This design was run with modified .lib files in place of the original ASAP7 PDK's. Gate delays, capacitances and power were changed (see the excerpt below), so these are not the results of the original ASAP7. The PDK's .lef, .gds and wire RC files are unchanged.

<file path="config.mk">
export PLATFORM = asap7
export DESIGN_NAME = rx_link_arbiter
export DESIGN_NICKNAME = d
export VERILOG_FILES = /design/src/rtl/rx_arb_pkg.sv /design/src/rtl/rx_rr_select.sv /design/src/rtl/rx_link_arbiter.sv
export SDC_FILE = /design/constraint.sdc
export NUM_CORES = 1
export LEC_CHECK = 0
export ABC_AREA = 1
export BUFFER_PORTS_ARGS = -buffer_cell BUFx2_ASAP7_75t_R
export CORE_MARGIN = 0.75
export CORE_UTILIZATION = 39
export CORNER = TC
export DETAILED_ROUTE_END_ITERATION = 6
export PLACE_DENSITY = 0.79
export SYNTH_ARGS = -nofsm -noshare
export SYNTH_HDL_FRONTEND = slang
export SYNTH_HIERARCHICAL = 1
export SYNTH_MINIMUM_KEEP_SIZE = 0
export SYNTH_SLANG_ARGS = --single-unit
export TC_NLDM_LIB_FILES = /design/modified/asap7sc7p5t_AO_RVT_TT_nldm_211120.lib /design/modified/asap7sc7p5t_INVBUF_RVT_TT_nldm_220122.lib /design/modified/asap7sc7p5t_OA_RVT_TT_nldm_211120.lib /design/modified/asap7sc7p5t_SIMPLE_RVT_TT_nldm_211120.lib /design/modified/asap7sc7p5t_SEQ_RVT_TT_nldm_220123.lib
</file>
<file path="constraint.sdc">
# times in ps, capacitances in fF
create_clock -name BUS_CLK -period 710 [get_ports BUS_CLK]
set_clock_uncertainty 20 [all_clocks]
set_input_delay 71 -clock BUS_CLK [delete_from_list [all_inputs] [get_ports BUS_CLK]]
set_output_delay 71 -clock BUS_CLK [all_outputs]
set_load 2 [all_outputs]
</file>
<file path="src/rtl/rx_arb_pkg.sv">
// rx_arb_pkg: FSM encoding, OUT_DATA field layout and shared helpers for rx_link_arbiter.
package rx_arb_pkg;

    localparam int DATA_SIZE   = 25;
    localparam int ID_LSB      = 25;
    localparam int ID_WIDTH    = 3;
    localparam int OUT_WIDTH   = 32;
    localparam int BURST_WIDTH = 8;

    typedef enum logic {
        IDLE = 1'b0,
        XFER = 1'b1
    } arb_state_t;

    typedef logic [ID_WIDTH-1:0] chan_id_t;

    function automatic logic [OUT_WIDTH-1:0] pack_out(input chan_id_t id,
                                                      input logic [DATA_SIZE-1:0] word);
        logic [OUT_WIDTH-1:0] packed_word;
        packed_word = '0;
        packed_word[ID_LSB +: ID_WIDTH] = id;
        packed_word[DATA_SIZE-1:0]      = word;
        return packed_word;
    endfunction

endpackage

</file>
<file path="src/rtl/rx_rr_select.sv">
// rx_rr_select: combinational rotating-priority pick of the first requester after 'last'.
module rx_rr_select #(
    parameter int NUM_RX = 8
) (
    input  logic [NUM_RX-1:0]               req,
    input  logic [rx_arb_pkg::ID_WIDTH-1:0] last,
    output logic                            hit,
    output logic [rx_arb_pkg::ID_WIDTH-1:0] idx
);
    import rx_arb_pkg::*;

    chan_id_t cand;

    // Walk the ring from the furthest slot back to the nearest so the nearest requester after 'last' wins.
    always_comb begin
        hit  = 1'b0;
        idx  = '0;
        cand = '0;
        for (int k = NUM_RX; k >= 1; k--) begin
            cand = chan_id_t'((int'(last) + k) % NUM_RX);
            if (req[cand]) begin
                hit = 1'b1;
                idx = cand;
            end
        end
    end

endmodule

</file>
<file path="src/rtl/rx_link_arbiter.sv">
// rx_link_arbiter: round-robin burst arbiter draining NUM_RX FWFT receiver FIFOs onto one valid/ready stream.
// Define RX_ARB_WORD_CNT_EN to build the saturating accepted-word counter behind WORD_CNT.
module rx_link_arbiter #(
    parameter int NUM_RX    = 8,
    parameter int MAX_BURST = 16,
    parameter int DATA_SIZE = 25
) (
    input  logic                             BUS_CLK,
    input  logic                             RESET,
    input  logic [NUM_RX-1:0]                RX_EMPTY,
    input  logic [NUM_RX*DATA_SIZE-1:0]      RX_DATA,
    output logic [NUM_RX-1:0]                RX_READ,
    input  logic [NUM_RX-1:0]                EN_MASK,
    output logic                             OUT_VALID,
    input  logic                             OUT_READY,
    output logic [rx_arb_pkg::OUT_WIDTH-1:0] OUT_DATA,
    output logic                             BUSY,
    output logic [31:0]                      WORD_CNT
);
    import rx_arb_pkg::*;

    localparam logic [BURST_WIDTH-1:0] BURST_LAST = BURST_WIDTH'(MAX_BURST - 1);
    localparam chan_id_t               LAST_INIT  = chan_id_t'(NUM_RX - 1);

    arb_state_t             state;
    arb_state_t             state_next;
    chan_id_t               grant;
    chan_id_t               grant_next;
    chan_id_t               last;
    chan_id_t               last_next;
    logic [BURST_WIDTH-1:0] burst_cnt;
    logic [BURST_WIDTH-1:0] burst_next;

    logic [NUM_RX-1:0]    eligible;
    logic                 sel_hit;
    chan_id_t             sel_idx;
    logic                 cur_empty;
    logic                 cur_en;
    logic [DATA_SIZE-1:0] cur_word;
    logic                 handshake;
    logic                 burst_done;

    assign eligible = EN_MASK & ~RX_EMPTY;

    rx_rr_select #(
        .NUM_RX (NUM_RX)
    ) u_select (
        .req  (eligible),
        .last (last),
        .hit  (sel_hit),
        .idx  (sel_idx)
    );

    // RESET masks the handshake so no word is popped in a cycle whose state is being discarded.
    always_comb begin
        cur_empty  = RX_EMPTY[grant];
        cur_en     = EN_MASK[grant];
        cur_word   = RX_DATA[int'(grant)*DATA_SIZE +: DATA_SIZE];
        OUT_VALID  = (state == XFER) && !cur_empty && !RESET;
        OUT_DATA   = (state == XFER) ? pack_out(grant, cur_word) : '0;
        handshake  = OUT_VALID && OUT_READY;
        burst_done = handshake && (burst_cnt == BURST_LAST);
        RX_READ    = '0;
        if (handshake) begin
            RX_READ[grant] = 1'b1;
        end
    end

    always_comb begin
        state_next = state;
        grant_next = grant;
        last_next  = last;
        burst_next = burst_cnt;
        case (state)
            IDLE: begin
                if (sel_hit) begin
                    state_next = XFER;
                    grant_next = sel_idx;
                    burst_next = '0;
                end
            end
            XFER: begin
                if (handshake) begin
                    burst_next = burst_cnt + 1'b1;
                end
                // A handshake in the same cycle as a mask drop still completes before leaving.
                if (burst_done || cur_empty || !cur_en) begin
                    state_next = IDLE;
                    last_next  = grant;
                end
            end
            default: begin
                state_next = IDLE;
            end
        endcase
    end

    always_ff @(posedge BUS_CLK) begin
        if (RESET) begin
            state     <= IDLE;
            grant     <= '0;
            last      <= LAST_INIT;
            burst_cnt <= '0;
        end else begin
            state     <= state_next;
            grant     <= grant_next;
            last      <= last_next;
            burst_cnt <= burst_next;
        end
    end

    assign BUSY = (state == XFER);

`ifdef RX_ARB_WORD_CNT_EN
    logic [31:0] word_cnt;

    always_ff @(posedge BUS_CLK) begin
        if (RESET) begin
            word_cnt <= '0;
        end else if (handshake && (word_cnt != 32'hFFFF_FFFF)) begin
            word_cnt <= word_cnt + 32'd1;
        end
    end

    assign WORD_CNT = word_cnt;
`else
    assign WORD_CNT = '0;
`endif

endmodule

</file>
<file path="asap7_excerpts/config.mk">
# Excerpt of asap7/config.mk
# The design's config.mk overrides what is set with ?=.
export DONT_USE_CELLS          = *x1p*_ASAP7* *xp*_ASAP7*
export DONT_USE_CELLS          += SDF* ICG*
export PLACE_DENSITY ?= 0.60
export MIN_ROUTING_LAYER       ?= M2
export MIN_CLK_ROUTING_LAYER   ?= M4
export MAX_ROUTING_LAYER       ?= M7
</file>
<file path="asap7_excerpts/tech.lef">
# Excerpt of asap7/lef/asap7_tech_1x_201209.lef
LAYER M2
  TYPE ROUTING ;
  DIRECTION HORIZONTAL ;
  WIDTH 0.018 ;
  PITCH 0.045 0.036 ;
END M2
LAYER M3
  TYPE ROUTING ;
  DIRECTION VERTICAL ;
  PITCH 0.036 ;
  WIDTH 0.018 ;
END M3
LAYER M4
  TYPE ROUTING ;
  DIRECTION HORIZONTAL ;
  PITCH 0.048 ;
  WIDTH 0.024 ;
END M4
LAYER M5
  TYPE ROUTING ;
  DIRECTION VERTICAL ;
  PITCH 0.048 ;
  WIDTH 0.024 ;
END M5
LAYER M6
  TYPE ROUTING ;
  DIRECTION HORIZONTAL ;
  PITCH 0.064 ;
  WIDTH 0.032 ;
END M6
LAYER M7
  TYPE ROUTING ;
  DIRECTION VERTICAL ;
  PITCH 0.064 ;
  WIDTH 0.032 ;
  TYPE ROUTING ;
  DIRECTION VERTICAL ;
END M7
# Excerpt of asap7/lef/asap7sc7p5t_28_R_1x_220121a.lef
SITE asap7sc7p5t
  CLASS CORE ;
  SIZE 0.054 BY 0.270 ;
END asap7sc7p5t
</file>
<file path="asap7_excerpts/setRC.tcl">
# Excerpt of asap7/setRC.tcl
# kohm/um and fF/um, for estimates until the routed wires are extracted.
set_layer_rc -layer M2 -resistance 4.62311E-02 -capacitance 1.84542E-01
set_layer_rc -layer M3 -resistance 3.63251E-02 -capacitance 1.53955E-01
set_layer_rc -layer M4 -resistance 2.03083E-02 -capacitance 1.89434E-01
set_layer_rc -layer M5 -resistance 1.93005E-02 -capacitance 1.71593E-01
set_layer_rc -layer M6 -resistance 1.18619E-02 -capacitance 1.76146E-01
set_layer_rc -layer M7 -resistance 1.25311E-02 -capacitance 1.47030E-01
set_wire_rc -signal -resistance 3.23151E-02 -capacitance 1.73323E-01
set_wire_rc -clock -resistance 5.13971E-02 -capacitance 1.44549E-01
</file>
<file path="asap7_excerpts/modified/cells.lib">
/* Modified .lib (not the original ASAP7 values) */
/* An excerpt, not the whole library; the values are the modified ones that the flow read. Cells:
   for some kinds of gate, the type with the most total area after synthesis (run 1). Some cells of
   the worst setup path after layout (run 1) are included. Some of that path's arcs have their delay
   table, with only the index points near the path's slews and loads. Where several tables fit an
   arc's edges, the slowest sets its delay; tables that set no delay on this path are left out. The
   other tables are samples, cut to their first index points. Units and nominal conditions, the same
   in each file, are given once. Other cells, attributes and tables are omitted. */
/* /design/modified/asap7sc7p5t_AO_RVT_TT_nldm_211120.lib (modified) */
library (asap7sc7p5t_AO_RVT_TT_nldm_211120) {
  delay_model : table_lookup;
  capacitive_load_unit (1,ff);
  leakage_power_unit : "1pW";
  time_unit : "1ps";
  voltage_unit : "1V";
  nom_voltage : 0.7;
  lu_table_template (delay_template_7x7_x1) {
    variable_1 : input_net_transition;
    variable_2 : total_output_net_capacitance;
  }
  power_lut_template (power_template_7x7_x1) {
    variable_1 : input_transition_time;
    variable_2 : total_output_net_capacitance;
  }
  cell (AO22x1_ASAP7_75t_R) {
    area : 0.13122;
    leakage_power () {
      value : 153.545;
    }
    pin (Y) {
      direction : output;
      function : "(A1 * A2) + (B1 * B2)";
      internal_power () {
        related_pin : "B2";
        when : "(!A1 * !A2 * B1)";
        rise_power (power_template_7x7_x1) {
          index_1 ("5, 10");
          index_2 ("0.72, 1.44, 2.88");
          values ( \
            "0.0975241, 0.101521, 0.105303", \
            "0.0948648, 0.0984537, 0.102321" \
          );
        }
      }
    }
    pin (A1) {
      direction : input;
      capacitance : 0.455409;
    }
    pin (A2) {
      direction : input;
      capacitance : 0.498463;
    }
    pin (B1) {
      direction : input;
      capacitance : 0.484257;
    }
    pin (B2) {
      direction : input;
      capacitance : 0.516599;
    }
  }
  cell (AOI22x1_ASAP7_75t_R) {
    area : 0.1458;
    pin (Y) {
      direction : output;
      function : "(!A1 * !B1) + (!A1 * !B2) + (!A2 * !B1) + (!A2 * !B2)";
      timing () {
        related_pin : "B1";
        timing_sense : negative_unate;
        timing_type : combinational;
        when : "(!A1 * !A2 * B2)";
        cell_fall (delay_template_7x7_x1) {
          index_1 ("160, 320");
          index_2 ("0.72, 1.44");
          values ( \
            "29.0306, 34.307", \
            "37.0342, 43.9519" \
          );
        }
      }
    }
    pin (A1) {
      direction : input;
      capacitance : 1.30693;
    }
    pin (A2) {
      direction : input;
      capacitance : 1.47067;
    }
    pin (B1) {
      direction : input;
      capacitance : 1.1925;
    }
    pin (B2) {
      direction : input;
      capacitance : 1.36805;
    }
  }
}
/* /design/modified/asap7sc7p5t_INVBUF_RVT_TT_nldm_220122.lib (modified) */
library (asap7sc7p5t_INVBUF_RVT_TT_nldm_211120) {
  lu_table_template (delay_template_7x7_x1) {
    variable_1 : input_net_transition;
    variable_2 : total_output_net_capacitance;
  }
  cell (BUFx2_ASAP7_75t_R) {
    area : 0.0729;
    leakage_power () {
      value : 113.234;
    }
    pin (Y) {
      direction : output;
      function : "A";
      timing () {
        related_pin : "A";
        timing_sense : positive_unate;
        timing_type : combinational;
        cell_rise (delay_template_7x7_x1) {
          index_1 ("20, 40");
          index_2 ("1.44, 2.88, 5.76");
          values ( \
            "21.5415, 24.7495, 30.589", \
            "26.8002, 30.1088, 36.0092" \
          );
        }
      }
    }
    pin (A) {
      direction : input;
      capacitance : 0.646478;
    }
  }
  cell (INVx1_ASAP7_75t_R) {
    area : 0.04374;
    leakage_power () {
      value : 59.3442;
    }
    pin (Y) {
      direction : output;
      function : "!A";
    }
    pin (A) {
      direction : input;
      capacitance : 0.849301;
    }
  }
  cell (INVx2_ASAP7_75t_R) {
    area : 0.05832;
    pin (Y) {
      direction : output;
      function : "!A";
      timing () {
        related_pin : "A";
        timing_sense : negative_unate;
        timing_type : combinational;
        cell_rise (delay_template_7x7_x1) {
          index_1 ("40, 80, 160, 320");
          index_2 ("2.88, 5.76");
          values ( \
            "17.8743, 24.752", \
            "24.2459, 33.9093", \
            "32.917, 46.5141", \
            "44.9689, 63.4309" \
          );
        }
      }
    }
    pin (A) {
      direction : input;
      capacitance : 1.63415;
    }
  }
}
/* /design/modified/asap7sc7p5t_OA_RVT_TT_nldm_211120.lib (modified) */
library (asap7sc7p5t_OA_RVT_TT_nldm_211120) {
  lu_table_template (delay_template_7x7_x1) {
    variable_1 : input_net_transition;
    variable_2 : total_output_net_capacitance;
  }
  power_lut_template (power_template_7x7_x1) {
    variable_1 : input_transition_time;
    variable_2 : total_output_net_capacitance;
  }
  cell (OA211x2_ASAP7_75t_R) {
    area : 0.11664;
    pin (Y) {
      direction : output;
      function : "(A1 * B * C) + (A2 * B * C)";
      timing () {
        related_pin : "B";
        timing_sense : positive_unate;
        timing_type : combinational;
        when : "(A1 * A2 * C)";
        cell_fall (delay_template_7x7_x1) {
          index_1 ("40, 80");
          index_2 ("1.44, 2.88, 5.76");
          values ( \
            "28.6367, 31.0187, 34.9093", \
            "36.9946, 39.4426, 43.317" \
          );
        }
      }
    }
    pin (A1) {
      direction : input;
      capacitance : 0.610115;
    }
    pin (A2) {
      direction : input;
      capacitance : 0.646135;
    }
    pin (B) {
      direction : input;
      capacitance : 0.492265;
    }
    pin (C) {
      direction : input;
      capacitance : 0.505567;
    }
  }
  cell (OA21x2_ASAP7_75t_R) {
    area : 0.10206;
    leakage_power () {
      value : 193.826;
    }
    pin (Y) {
      direction : output;
      function : "(A1 * B) + (A2 * B)";
      internal_power () {
        related_pin : "B";
        when : "(!A1 * A2)";
        rise_power (power_template_7x7_x1) {
          index_1 ("5, 10");
          index_2 ("1.44, 2.88, 5.76");
          values ( \
            "0.18193, 0.190722, 0.199641", \
            "0.178051, 0.186578, 0.195726" \
          );
        }
      }
    }
    pin (A1) {
      direction : input;
      capacitance : 0.693355;
    }
    pin (A2) {
      direction : input;
      capacitance : 0.731114;
    }
    pin (B) {
      direction : input;
      capacitance : 0.715817;
    }
  }
}
/* /design/modified/asap7sc7p5t_SIMPLE_RVT_TT_nldm_211120.lib (modified) */
library (asap7sc7p5t_SIMPLE_RVT_TT_nldm_211120) {
  lu_table_template (delay_template_7x7_x1) {
    variable_1 : input_net_transition;
    variable_2 : total_output_net_capacitance;
  }
  cell (AND2x2_ASAP7_75t_R) {
    area : 0.08748;
    leakage_power () {
      value : 136.305;
    }
    pin (Y) {
      direction : output;
      function : "(A * B)";
    }
    pin (A) {
      direction : input;
      capacitance : 0.570325;
    }
    pin (B) {
      direction : input;
      capacitance : 0.62106;
    }
  }
  cell (AND3x1_ASAP7_75t_R) {
    area : 0.08748;
    pin (Y) {
      direction : output;
      function : "(A * B * C)";
      timing () {
        related_pin : "A";
        timing_sense : positive_unate;
        timing_type : combinational;
        cell_rise (delay_template_7x7_x1) {
          index_1 ("40, 80, 160");
          index_2 ("5.76, 11.52, 23.04");
          values ( \
            "45.7056, 65.3576, 104.45", \
            "51.6275, 71.5392, 110.663", \
            "59.7633, 79.6628, 119.19" \
          );
        }
      }
    }
    pin (A) {
      direction : input;
      capacitance : 0.695911;
    }
    pin (B) {
      direction : input;
      capacitance : 0.652558;
    }
    pin (C) {
      direction : input;
      capacitance : 0.651702;
    }
  }
  cell (NAND2x1_ASAP7_75t_R) {
    area : 0.08748;
    leakage_power () {
      value : 83.0243;
    }
    pin (Y) {
      direction : output;
      function : "(!A) + (!B)";
      timing () {
        related_pin : "A";
        timing_sense : negative_unate;
        timing_type : combinational;
        cell_rise (delay_template_7x7_x1) {
          index_1 ("5, 10, 20");
          index_2 ("0.72, 1.44");
          values ( \
            "11.6224, 14.9423", \
            "13.5436, 16.9725", \
            "17.6408, 21.005" \
          );
        }
      }
    }
    pin (A) {
      direction : input;
      capacitance : 1.30704;
    }
    pin (B) {
      direction : input;
      capacitance : 1.30724;
    }
  }
  cell (NOR2x1_ASAP7_75t_R) {
    area : 0.08748;
    leakage_power () {
      value : 75.4978;
    }
    pin (Y) {
      direction : output;
      function : "(!A * !B)";
      timing () {
        related_pin : "A";
        timing_sense : negative_unate;
        timing_type : combinational;
        cell_rise (delay_template_7x7_x1) {
          index_1 ("5, 10");
          index_2 ("0.72, 1.44, 2.88");
          values ( \
            "10.2557, 13.356, 19.4637", \
            "11.9173, 15.042, 21.1814" \
          );
        }
      }
    }
    pin (A) {
      direction : input;
      capacitance : 1.15156;
    }
    pin (B) {
      direction : input;
      capacitance : 1.16976;
    }
  }
  cell (OR3x1_ASAP7_75t_R) {
    area : 0.08748;
    leakage_power () {
      value : 160.034;
    }
    pin (Y) {
      direction : output;
      function : "(A) + (B) + (C)";
      timing () {
        related_pin : "A";
        timing_sense : positive_unate;
        timing_type : combinational;
        cell_rise (delay_template_7x7_x1) {
          index_1 ("5, 10, 20");
          index_2 ("0.72, 1.44, 2.88");
          values ( \
            "8.91415, 10.9645, 14.8611", \
            "10.0369, 12.0834, 15.9861", \
            "11.9631, 14.0146, 17.9216" \
          );
        }
      }
    }
    pin (A) {
      direction : input;
      capacitance : 0.709811;
    }
    pin (B) {
      direction : input;
      capacitance : 0.663674;
    }
    pin (C) {
      direction : input;
      capacitance : 0.664018;
    }
  }
  cell (TIELOx1_ASAP7_75t_R) {
    area : 0.04374;
    leakage_power () {
      value : 1.45692;
    }
    pin (L) {
      direction : output;
      function : "0";
    }
  }
  cell (XOR2x2_ASAP7_75t_R) {
    area : 0.16038;
    leakage_power () {
      value : 313.476;
    }
    pin (Y) {
      direction : output;
      function : "(A * !B) + (!A * B)";
      timing () {
        related_pin : "A";
        timing_sense : positive_unate;
        timing_type : combinational;
        when : "!B";
        cell_rise (delay_template_7x7_x1) {
          index_1 ("5, 10, 20");
          index_2 ("1.44, 2.88, 5.76");
          values ( \
            "23.5173, 27.5057, 34.3412", \
            "24.7488, 28.7345, 35.5699", \
            "27.0324, 30.9995, 37.811" \
          );
        }
      }
    }
    pin (A) {
      direction : input;
      capacitance : 1.17867;
    }
    pin (B) {
      direction : input;
      capacitance : 1.2442;
    }
  }
}
/* /design/modified/asap7sc7p5t_SEQ_RVT_TT_nldm_220123.lib (modified) */
library (asap7sc7p5t_SEQ_RVT_TT_nldm_220123) {
  lu_table_template (delay_template_7x7) {
    variable_1 : input_net_transition;
    variable_2 : total_output_net_capacitance;
  }
  power_lut_template (passive_power_template_7x1) {
    variable_1 : input_transition_time;
  }
  cell (DFFHQNx1_ASAP7_75t_R) {
    area : 0.2916;
    leakage_power () {
      value : 204.466;
    }
    pin (QN) {
      direction : output;
      function : "IQN";
      timing () {
        related_pin : "CLK";
        timing_sense : non_unate;
        timing_type : rising_edge;
        cell_fall (delay_template_7x7) {
          index_1 ("20, 40");
          index_2 ("5.76, 11.52, 23.04");
          values ( \
            "64.1626, 81.495, 113.552", \
            "68.8918, 86.2369, 118.285" \
          );
        }
      }
    }
    pin (CLK) {
      direction : input;
      capacitance : 0.621904;
      internal_power () {
        when : "(!D * !QN)";
        fall_power (passive_power_template_7x1) {
          index_1 ("5, 10");
          values ( \
            "0.413163, 0.410692" \
          );
        }
      }
    }
    pin (D) {
      direction : input;
      capacitance : 0.732057;
    }
    ff (IQN,IQNN) {
      clocked_on : "CLK";
      next_state : "!D";
    }
  }
}
</file>
Results with the modified .lib:
-- Use of the excerpt's cells after synthesis (run 1)
- cells by type (library cell ; number ; area (um^2)):
    OA21x2 ; 72 ; 7.348
    AO22x1 ; 41 ; 5.380
    DFFHQNx1 ; 15 ; 4.374
    AND2x2 ; 49 ; 4.287
    AND3x1 ; 48 ; 4.199
    BUFx2 ; 49 ; 3.572
    NOR2x1 ; 38 ; 3.324
    NAND2x1 ; 34 ; 2.974
    OR3x1 ; 23 ; 2.012
    INVx1 ; 34 ; 1.487
    OA211x2 ; 7 ; 0.816
    XOR2x2 ; 5 ; 0.802
    INVx2 ; 9 ; 0.525
    AOI22x1 ; 1 ; 0.146
    TIELOx1 ; 1 ; 0.044
    other types (25) ; 139 ; 17.321
    all cells ; 565 ; 58.612

-- Slew, load and delay along the final worst setup path (run 1)
Loads are pin plus wire capacitance. Wire resistance can move a delay away from a plain table lookup.
- path kind: register -> output
- launch clock arrival: 50.9 ps
- arc by arc (library cell ; timing arc ; transitions ; wire delay to the input (ps) ; input slew (ps) ; load capacitance (fF) ; arc delay (ps)):
    DFFHQNx1 ; CLK->QN ; rise->fall ; 0.0 ; 22.7 ; 15.93 ; 92.3
    INVx2 ; A->Y ; fall->rise ; 3.9 ; 107.3 ; 5.61 ; 37.4
    AND3x1 ; A->Y ; rise->rise ; 0.2 ; 44.9 ; 22.68 ; 95.5
    AOI22x1 ; B1->Y ; rise->fall ; 17.7 ; 197.4 ; 0.67 ; 30.5
    OA211x2 ; B->Y ; fall->fall ; 0.1 ; 41.5 ; 1.96 ; 29.7
    AOI21x1 ; A2->Y ; fall->rise ; 0.4 ; 10.6 ; 0.78 ; 13.3
    BUFx2 ; A->Y ; rise->rise ; 0.1 ; 35.2 ; 2.68 ; 28.2
- arrival time: 400.5 ps
- data required time: 619.0 ps
- setup slack: 218.5 ps

Results with the modified .lib:
==> run metrics, run 1 <==
min Tclk post-route=492 ps; 1st-iter DRT viols=131; FMAX=2.03 GHz; Area Growth Syn to Fin=28.3%; CTS hold repair buffers=0; Pleak=69.5 nW; ANT nets after route=0; worst-path maximum fanout=26; Psw=0.336 mW; r2r worst-path depth=14; Critical Path AT=401 ps; gr usage total=11.7%; vias per cell=a little over 7; share of cells above drive strength 1=55.4%; nets=just over 1k; hpwl dp=1560 microns; Final WS setup=around 220 ps; number of diodes=0; worst hold-check path type=reg -> reg; max-slew violation count=0; cell count after synthesis=roughly 570; Reg2Reg Capture Point=burst_cnt[6]; number of CTS-inserted buffers=3; I/O Buffers=approximately 260; worst slack, placed=around 230 ps; Clk pwr share=3.0%; post-synthesis cell area=58.6 sq um; TritonCTS Sinks=15; # DRC=0; drt wl/cell=~2.2 microns; Hold Fails Final Rpt=0; routed wire length=approximately 1900 microns; clk buf depth=2; largest net degree at the start of global routing=50; RSZ-0062 raised after global routing=no; Seq/Total Area, Yosys=about 7.5%; Worst R2R Setup Slack=~230 ps; fin crit share=between 60% and 70%; die width=around 14 microns; TritonCTS clock tree=done; VDD IR max=around 2100 uV; # rows=45; startpoint type of the worst setup path=register; Comb pwr share=89.8%; final setup fails=0; vias in the first global route=5707; core outline area=roughly 150 sq um; status=complete, no violations; Post-Syn Area per Cell=just over 0.1 sq um; CP peak stage delay=roughly 96 ps; Critical path destination=OUT_DATA[18]; clock latency at the later pin of the worst-skew pair=51 ps; synth top area cells=OA21x2, AO22x1, DFFHQNx1; total gr overflow=0; R2R Path Start=last[0]; Die ar.=189 sq um; Seq pwr share=under 10%; Die Y=between 10 and 15 microns; Crit. Startpoint=grant[2]; Root Driver=BUFx4; Critical Path, Cell by Cell=INVx2 -> AND3x1 -> AOI22x1 -> OA211x2 -> AOI21x1 -> BUFx2; Crit-path slowest cell=AND3x1; data required time at the worst endpoint=619 ps; routability cong.=0.616; hold path cells=1; Synth Warn #=33; Starting Density=between 30% and 40%; first-pass GRT wire length=between 2000 and 3000 microns; H-tree depth=1; measured slew at the worst slew-check pin=197 ps; Power Dens Cells=between 7000 and 8000 nW/um^2; maxcap violations=0; Sw Ratio=roughly 56%; # Post-CTS Setup Buffers=0; max_slew headroom=between 30% and 40%; share of the synthesized area in the top cell type=between 10% and 20%; final setup TNS=0 ps; post-CTS sizing=0; Worst Path Class, Setup=reg -> out; detailed-route via count=~6.3k; I/O pin total=between 200 and 300; area leader, netlist=OA21x2; Worst-path clk slew=approximately 23 ps; Pre-Repair DR Iteration Count=4; Int Power=about 0.26 mW; #FFs+latches synth=15; number of distinct library cells after synthesis=40; CP endpoint kind=primary output
synthesized netlist by cell type (all sizes together):
cell and n:
AND2 50, AND3 52, AND4 5, AO21 11, AO22 41, AO221 10, AO32 6, AOI21 4
AOI22 1, BUF 72, DFFHQN 15, INV 46, NAND2 35, NOR2 47, OA21 72, OA211 7
OA22 1, OA31 6, OAI21 31, OAI22 5, OR2 6, OR3 24, OR4 8, OR5 2
TIELO 1, XNOR2 2, XOR2 5
routing by layer:
metal  vias to the layer above  GRT usage [%]  wire, microns
M7                           -              0              0
M6                           0              0              0
M5                           0           5.49            155
M4                         175           3.72            249
M3                         648           22.4            839
M2                        3123           25.5            675
M1                        2381              -              -
worst min-delay path by stage:
stage	start	end	slack, ps
2_1_floorplan	last[0]	last[0]	21
3_3_place_gp	last[1]	last[1]	22
3_5_place_dp	last[1]	last[1]	22
4_1_cts	last[1]	last[1]	22
5_1_grt	last[2]	last[2]	23
6_report	last[1]	last[1]	22
cell type report:
class	instances	area, sq um
Timing Repair Buffer	257	18.7
Clock buffer	3	0.306
Inverter	46	2.26
Fill cell	855	73.1
Multi-Input combinational cell	431	45.2
Tap cell	90	2.62
Clock inverter	1	0.0583
Sequential cell	15	4.39
Tie cell	36	1.57
power by group through the flow:
stage / Clock (mW) / Sequential, mW / Combinational (mW)
after CTS: 0.0183 / 0.0434 / 0.536
after global routing: 0.0192 / 0.0444 / 0.558
after detailed placement: 0 / 0.0443 / 0.535
after floorplan: 0 / 0.0317 / 0.495
after global placement: 0 / 0.0442 / 0.532
final: 0.0179 / 0.0433 / 0.537
placed cells by master, fill, tap and decap left out, types with 2 or more instances in the layout:
cell	instances
BUFx2	256
OA21x2	72
AND2x2	49
AND3x1	48
AO22x1	41
NOR2x1	38
TIELOx1	36
INVx1	34
NAND2x1	34
OAI21x1	31
OR3x1	23
DFFHQNx1	14
AO21x1	11
INVx2	10
AO221x1	10
NOR2x2	9
OR4x1	8
OA211x2	7
AO32x1	6
OA31x2	6
OR2x2	6
AND4x1	5
OAI22x1	5
XOR2x2	5
AND3x2	4
AOI21x1	4
BUFx4	3
INVx4	2
OR5x1	2
per-stage QoR:
step | cell area, sq um | std cells | utilization [%] | hold slack (ps) | power [mW]
final | 75.2 | 879 | 50.7 | 21.9 | 0.598
after global routing | 75.2 | 879 | 50.7 | 23.1 | 0.621
after CTS | 75.2 | 879 | 50.7 | 22.1 | 0.597
after detailed placement | 74.8 | 875 | 50.5 | 22.2 | 0.579
after global placement | 74.8 | 875 | 50.5 | 22.0 | 0.576
after floorplan | 60.1 | 600 | - | 21.4 | 0.527
registers in the layout, summed over array words and instances (netlist names):
register   cells
BUSY           1
last           3
grant          3
burst_cnt      8
kinds of logic (layout without fill, tap and decap cells):
logic type,after synthesis,count (layout),synth area share [%]
AND/OR/NAND/NOR,229,229,35.8
AO/OA/AOI/OAI,195,195,39.4
buffers and inverters,118,307,15.3
flip-flops,15,15,7.46
XOR/XNOR,7,7,1.94
other,1,36,0.0746
worst max-delay path, delay by kind of cell, from the launching register on:
kind | cells | cell delay (ps)
simple gates | 1 | 96
buf+inv | 2 | 66
compound gates | 3 | 74
flops | 1 | 92
(Power assumes the default switching activity.)
==> inputs of run 2 (changes only) <==
ABC_AREA = 0   (was 1)
PLACE_DENSITY = 0.82   (was 0.79)
clock period = 490 ps   (was 710 ps; I/O delays follow)
Results with the modified .lib:
==> run metrics, run 2 <==
Pre-Repair DR Iteration Count=4 (unchanged); max_slew headroom=53.3% (+15 points); worst-path maximum fanout=27 (+3.8%); CTS hold repair buffers=0 (unchanged); Post-Syn Area per Cell=0.108 sq um (+4.5%); I/O Buffers=256 (unchanged); Worst-path clk slew=22 ps (about the same); clock latency at the later pin of the worst-skew pair=51 ps (about the same); synth top area cells=AO221x1, AO32x1, OA21x2; cell count after synthesis=475 (-16%); Pleak=61.6 nW (-11%); total gr overflow=0 (unchanged); RSZ-0062 raised after global routing=no; CP endpoint kind=primary output; #FFs+latches synth=15 (unchanged); fin crit share=between 90% and 100%; WL M4=399 microns (+60%); Top reg by flops=burst_cnt; Synth Warn #=33 (unchanged); # Post-CTS Setup Buffers=0 (unchanged); routed wire length=1970 microns (+2.6%); TritonCTS clock tree=done; M3 routed WL=851 microns (+1.4%); VDD IR max=4110 uV (+97%); vias per cell=7.86 (+9.2%); measured slew at the worst slew-check pin=149 ps (-48.1 ps); most frequent cells in the layout=BUFx2, AO221x1, AO32x1; I/O pin total=293 (unchanged); largest net degree at the start of global routing=36 (-28%); status=complete, no violations; synth cell count leaders=BUFx2, AO221x1, AO32x1, OA21x2; TritonCTS Sinks=15 (unchanged); total power=0.792 mW (+32%); Die Y=13.0 microns (-5.6%); number of diodes=0 (unchanged); Root Driver=BUFx4; placed cell areas=68.3 sq um (-8.7%); Worst Path Class, Setup=reg -> out; min Tclk post-route=476 ps; core outline area=130 sq um (-12%); data required time at the worst endpoint=421 ps (-198 ps); share of the synthesized area in the top cell type=15.3% (+2.8 points); detailed-route via count=6164 (-2.6%); Seq/Total Area, Yosys=8.50% (+1.0 points); 1st-iter DRT viols=280 (+110%); final instance area=68.6 sq um (-8.7%); Filler cells=661 (-23%); H-tree depth=1 (unchanged); post-synthesis cell area=51.5 sq um (-12%); first-pass GRT wire length=2850 microns (-1.6%); share of cells above drive strength 1=57.3% (+1.9 points); routability cong.=0.643 (+4.4%); Starting Density=39.7% (+0.13 points); Power Dens Cells=11500 nW/um^2 (+45%); top flop regs=burst_cnt (8), grant (3), last (3); gr usage total=13.5% (+1.8 points); number of CTS-inserted buffers=3 (unchanged); Hold Fails Final Rpt=0 (unchanged); max-slew violation count=0 (unchanged); M2 wire length=516 microns (-24%); footprint of the multi-input gates=38.8 sq um (-14%); most common cell after layout, fill and taps aside=BUFx2; Die ar.=169 sq um (-11%); post-CTS sizing=0 (unchanged); die width=13.0 microns (-5.6%); number of distinct library cells after synthesis=38 (-5.0%); # DRC=0 (unchanged); # rows=42 (-6.7%); maxcap violations=0 (unchanged); Largest register FFs=8 (unchanged); ANT nets after route=0 (unchanged); cell with the most instances after synthesis=BUFx2; vias in the first global route=5959 (+4.4%); FMAX=2.10 GHz; Critical Path AT=407 ps (+6 ps); hpwl dp=1630 microns (+4.4%); Most used DFF post-synth=DFFHQNx1; area leader, netlist=AO221x1; nets=920 (-8.8%); final setup fails=0 (unchanged); clk buf depth=2 (unchanged); drt wl/cell=2.51 microns (+15%); Synth async-reset ratio=0% (unchanged); Area Growth Syn to Fin=33.3%; Reg area=4.37 sq um (-0.33%); final setup TNS=0 ps (unchanged); startpoint type of the worst setup path=register; worst hold-check path type=in -> reg
-- run 2: report_power, final --
part | leakage, nW | internal, mW | switching [mW]
clock | 0.357 | 0.0105 | 0.0150
sequential | 2.96 | 0.0367 | 0.0230
combinational | 58.3 | 0.321 | 0.386
-- run 2: cell families after synthesis --
family | Yosys count | synth area share, %
AOI/OAI and AO/OA | 215 | 50.9
xor gates and xnor gates | 6 | 1.90
buffers and inverters | 115 | 16.1
DFF | 15 | 8.50
other | 1 | 0.0850
and+or+nand+nor | 123 | 22.5
-- run 2: area by class of cell --
class                           instances  area share [%]
Sequential cell                        15            6.37
Timing Repair Buffer                  265            28.4
Multi-Input combinational cell        344            56.5
Tie cell                               36            2.29
Inverter                               36            2.36
Clock buffer                            3           0.446
Clock inverter                          1          0.0850
Tap cell                               84            3.57
-- run 2: worst max-delay path, cell delays in order (launching register included) --
cell and delay [ps]:
DFFHQNx1 88, INVx3 49, AND3x1 71, AO32x1 62, AO221x1 36, OA21x2 17
BUFx2 21
-- run 2: path summary, 6_finish.rpt --
path | startpoint | end | slack (ps) | cells after the start
setup / recovery | grant[1] | OUT_DATA[23] | 14 | 6
setup reg to reg | last[1] | burst_cnt[6] | 46 | 10
hold / removal | RESET | burst_cnt[0] | 5 | 2
hold reg to reg | last[1] | last[1] | 40 | 2
-- run 2: per-layer routing --
metal  GRT usage [%]  share of wire [%]
M4              7.55                 20
M2              25.6                 26
M6                 0                  0
M5              6.80                 10
M7                 0                  0
M3              26.4                 43
-- run 2: through the flow --
stage                     hold WS [ps]  instances  worst slack (ps)  util, %
after floorplan                   39.2        510               104        -
after global placement            40.7        780              62.1     52.6
after detailed placement          39.9        780              53.2     52.6
after CTS                         3.82        784              22.9     52.9
after global routing              4.58        784              5.79     52.9
final                             4.54        784              14.2     52.9
==> inputs of run 3 (changes only) <==
CORE_ASPECT_RATIO = 0.7   (was unset)
SETUP_SLACK_MARGIN = 40.0   (was unset)
Results with the modified .lib:
==> run metrics, run 3 (same netlist as run 2, synthesis figures left out) <==
ANT nets after route=0 (unchanged); status=complete, no violations; worst hold-check path type=in -> reg; min Tclk post-route=439 ps (-36.4 ps); fin crit share=89.7% (-7.4 points); Pre-Repair DR Iteration Count=4 (unchanged); gr usage total=13.7% (+0.25 points); measured slew at the worst slew-check pin=221 ps (+72.1 ps); Pleak=61.7 nW (+0.14%); I/O pin total=293 (unchanged); Worst-path clk slew=21 ps (about the same); routability cong.=0.628 (-2.2%); most frequent cells in the layout=BUFx2, AO221x1, AO32x1; Seq pwr share=6.2% (-1.3 points); Worst Path Class, Setup=reg -> out; clk buf depth=2 (unchanged); max_slew headroom=30.8% (-23 points); vias in the first global route=6116 (+2.6%); TritonCTS clock tree=done; hpwl dp=1630 microns (-0.27%); CP endpoint kind=primary output; Psw=0.421 mW (-0.63%); Largest register FFs=8 (unchanged); Power Dens Cells=11600 nW/um^2 (+0.56%); # DRC=0 (unchanged); number of diodes=0 (unchanged); M3 routed WL=864 microns (+1.5%); M2 wire length=616 microns (+19%); routed wire length=2000 microns (+1.6%); Post-Route Utilization=52.7% (-0.21 points); Starting Density=39.7% (+0.062 points); final setup TNS=0 ps (unchanged); TritonCTS Sinks=15 (unchanged); Area Growth Syn to Fin=32.6%; most common cell after layout, fill and taps aside=BUFx2; Sw Ratio=53.2% (-0.34 points); 1st-iter DRT viols=193 (-31%); first-pass GRT wire length=2970 microns (+4.4%); max-slew violation count=0 (unchanged); number of CTS-inserted buffers=3 (unchanged); top flop regs=burst_cnt (8), grant (3), last (3); Die ar.=169 sq um (+0.32%); maxcap violations=0 (unchanged); vias per cell=8.14 (+3.5%); Int Power=0.371 mW (+0.75%); WL M4=359 microns (-10%); Die Y=11.1 microns (-14%); data required time at the worst endpoint=421 ps (about the same); startpoint type of the worst setup path=register; total gr overflow=0 (unchanged); share of cells above drive strength 1=57.7% (+0.37 points); largest net degree at the start of global routing=44 (+22%); FMAX=2.28 GHz (+8.3%); final setup fails=0 (unchanged); die width=15.2 microns (+17%); Finished Layout Cells=769 (-1.9%); drt wl/cell=2.60 microns (+3.6%); detailed-route via count=6257 (+1.5%); DP Cell Count=765 (-1.9%); worst-path maximum fanout=43 (+59%); # rows=35 (-17%); clock latency at the later pin of the worst-skew pair=50 ps (about the same); nets=919 (-0.11%); CTS hold repair buffers=0 (unchanged); I/O Buffers=256 (unchanged); Hold Fails Final Rpt=0 (unchanged); H-tree depth=1 (unchanged); Filler cells=719 (+8.8%); Critical Path AT=370 ps (-36 ps); VDD IR max=4030 uV (-2.0%); RSZ-0062 raised after global routing=no; Top reg by flops=burst_cnt; Comb pwr share=90.4% (+1.2 points); core outline area=130 sq um (-0.16%); Clk pwr share=3.3% (about the same); Root Driver=BUFx4
==> run 3: changes by cell type in the layout (fill, tap and decap cells not counted), sizes merged <==
cell	change
INV	-1
==> run 3: final cells by class <==
cell class	count	area, sq um	area share (%)
Clock buffer	4	0.379	0.555
Sequential cell	15	4.39	6.43
Tap cell	70	2.04	2.99
Inverter	36	1.62	2.37
Multi-Input combinational cell	344	38.8	56.8
Timing Repair Buffer	264	19.5	28.5
Tie cell	36	1.57	2.31
==> run 3: final timing paths <==
kind / startpoint / end / slack, ps / cells past startpoint
worst max register to register: last[1] / burst_cnt[6] / 62 / 11
worst max-delay path: grant[1] / OUT_DATA[22] / 51 / 6
worst min register to register: last[2] / last[2] / 41 / 2
worst min-delay path: RESET / burst_cnt[0] / 7 / 2
==> run 3: metal layers <==
metal	global-route usage, %	part of all wire [%]
M3	26.0	43
M7	0	0
M2	29.7	31
M6	0	0
M5	4.29	8.0
M4	7.25	18
==> run 3: metrics by stage <==
step                power (mW)  worst slack [ps]  area [sq um]  hold slack (ps)
CTS                      0.784              44.7          68.2             7.10
global placement         0.750              83.4          67.8             40.3
finish                   0.792              50.5          68.3             7.27
floorplan                0.675               104          53.0             39.2
detailed placement       0.757              73.7          67.8             40.2
global route             0.820              47.6          68.3             7.67
==> run 3: timing repair <==
| action | 4_1_cts | 5_1_grt |
|---|---|---|
| setup buffers | 0 | 0 |
| resized for setup | 2 | 1 |
| endpoints found under the hold margin | 0 | 0 |
| endpoints found under the setup margin | 7 | 3 |
==> run 3: power by group through the flow <==
stage,Sequential [mW],Combinational [mW],Clock (mW)
finish,0.0495,0.716,0.0262
floorplan,0.0447,0.630,0
CTS,0.0492,0.709,0.0261
global route,0.0501,0.742,0.0274
global placement,0.0502,0.700,0
detailed placement,0.0504,0.707,0
==> run 3: critical path: stages, from the launching register on <==
cell      delay, ps
DFFHQNx1         66
BUFx6f           34
AND3x4           60
AO32x1           47
AO221x1          38
OA21x2           16
BUFx2            20
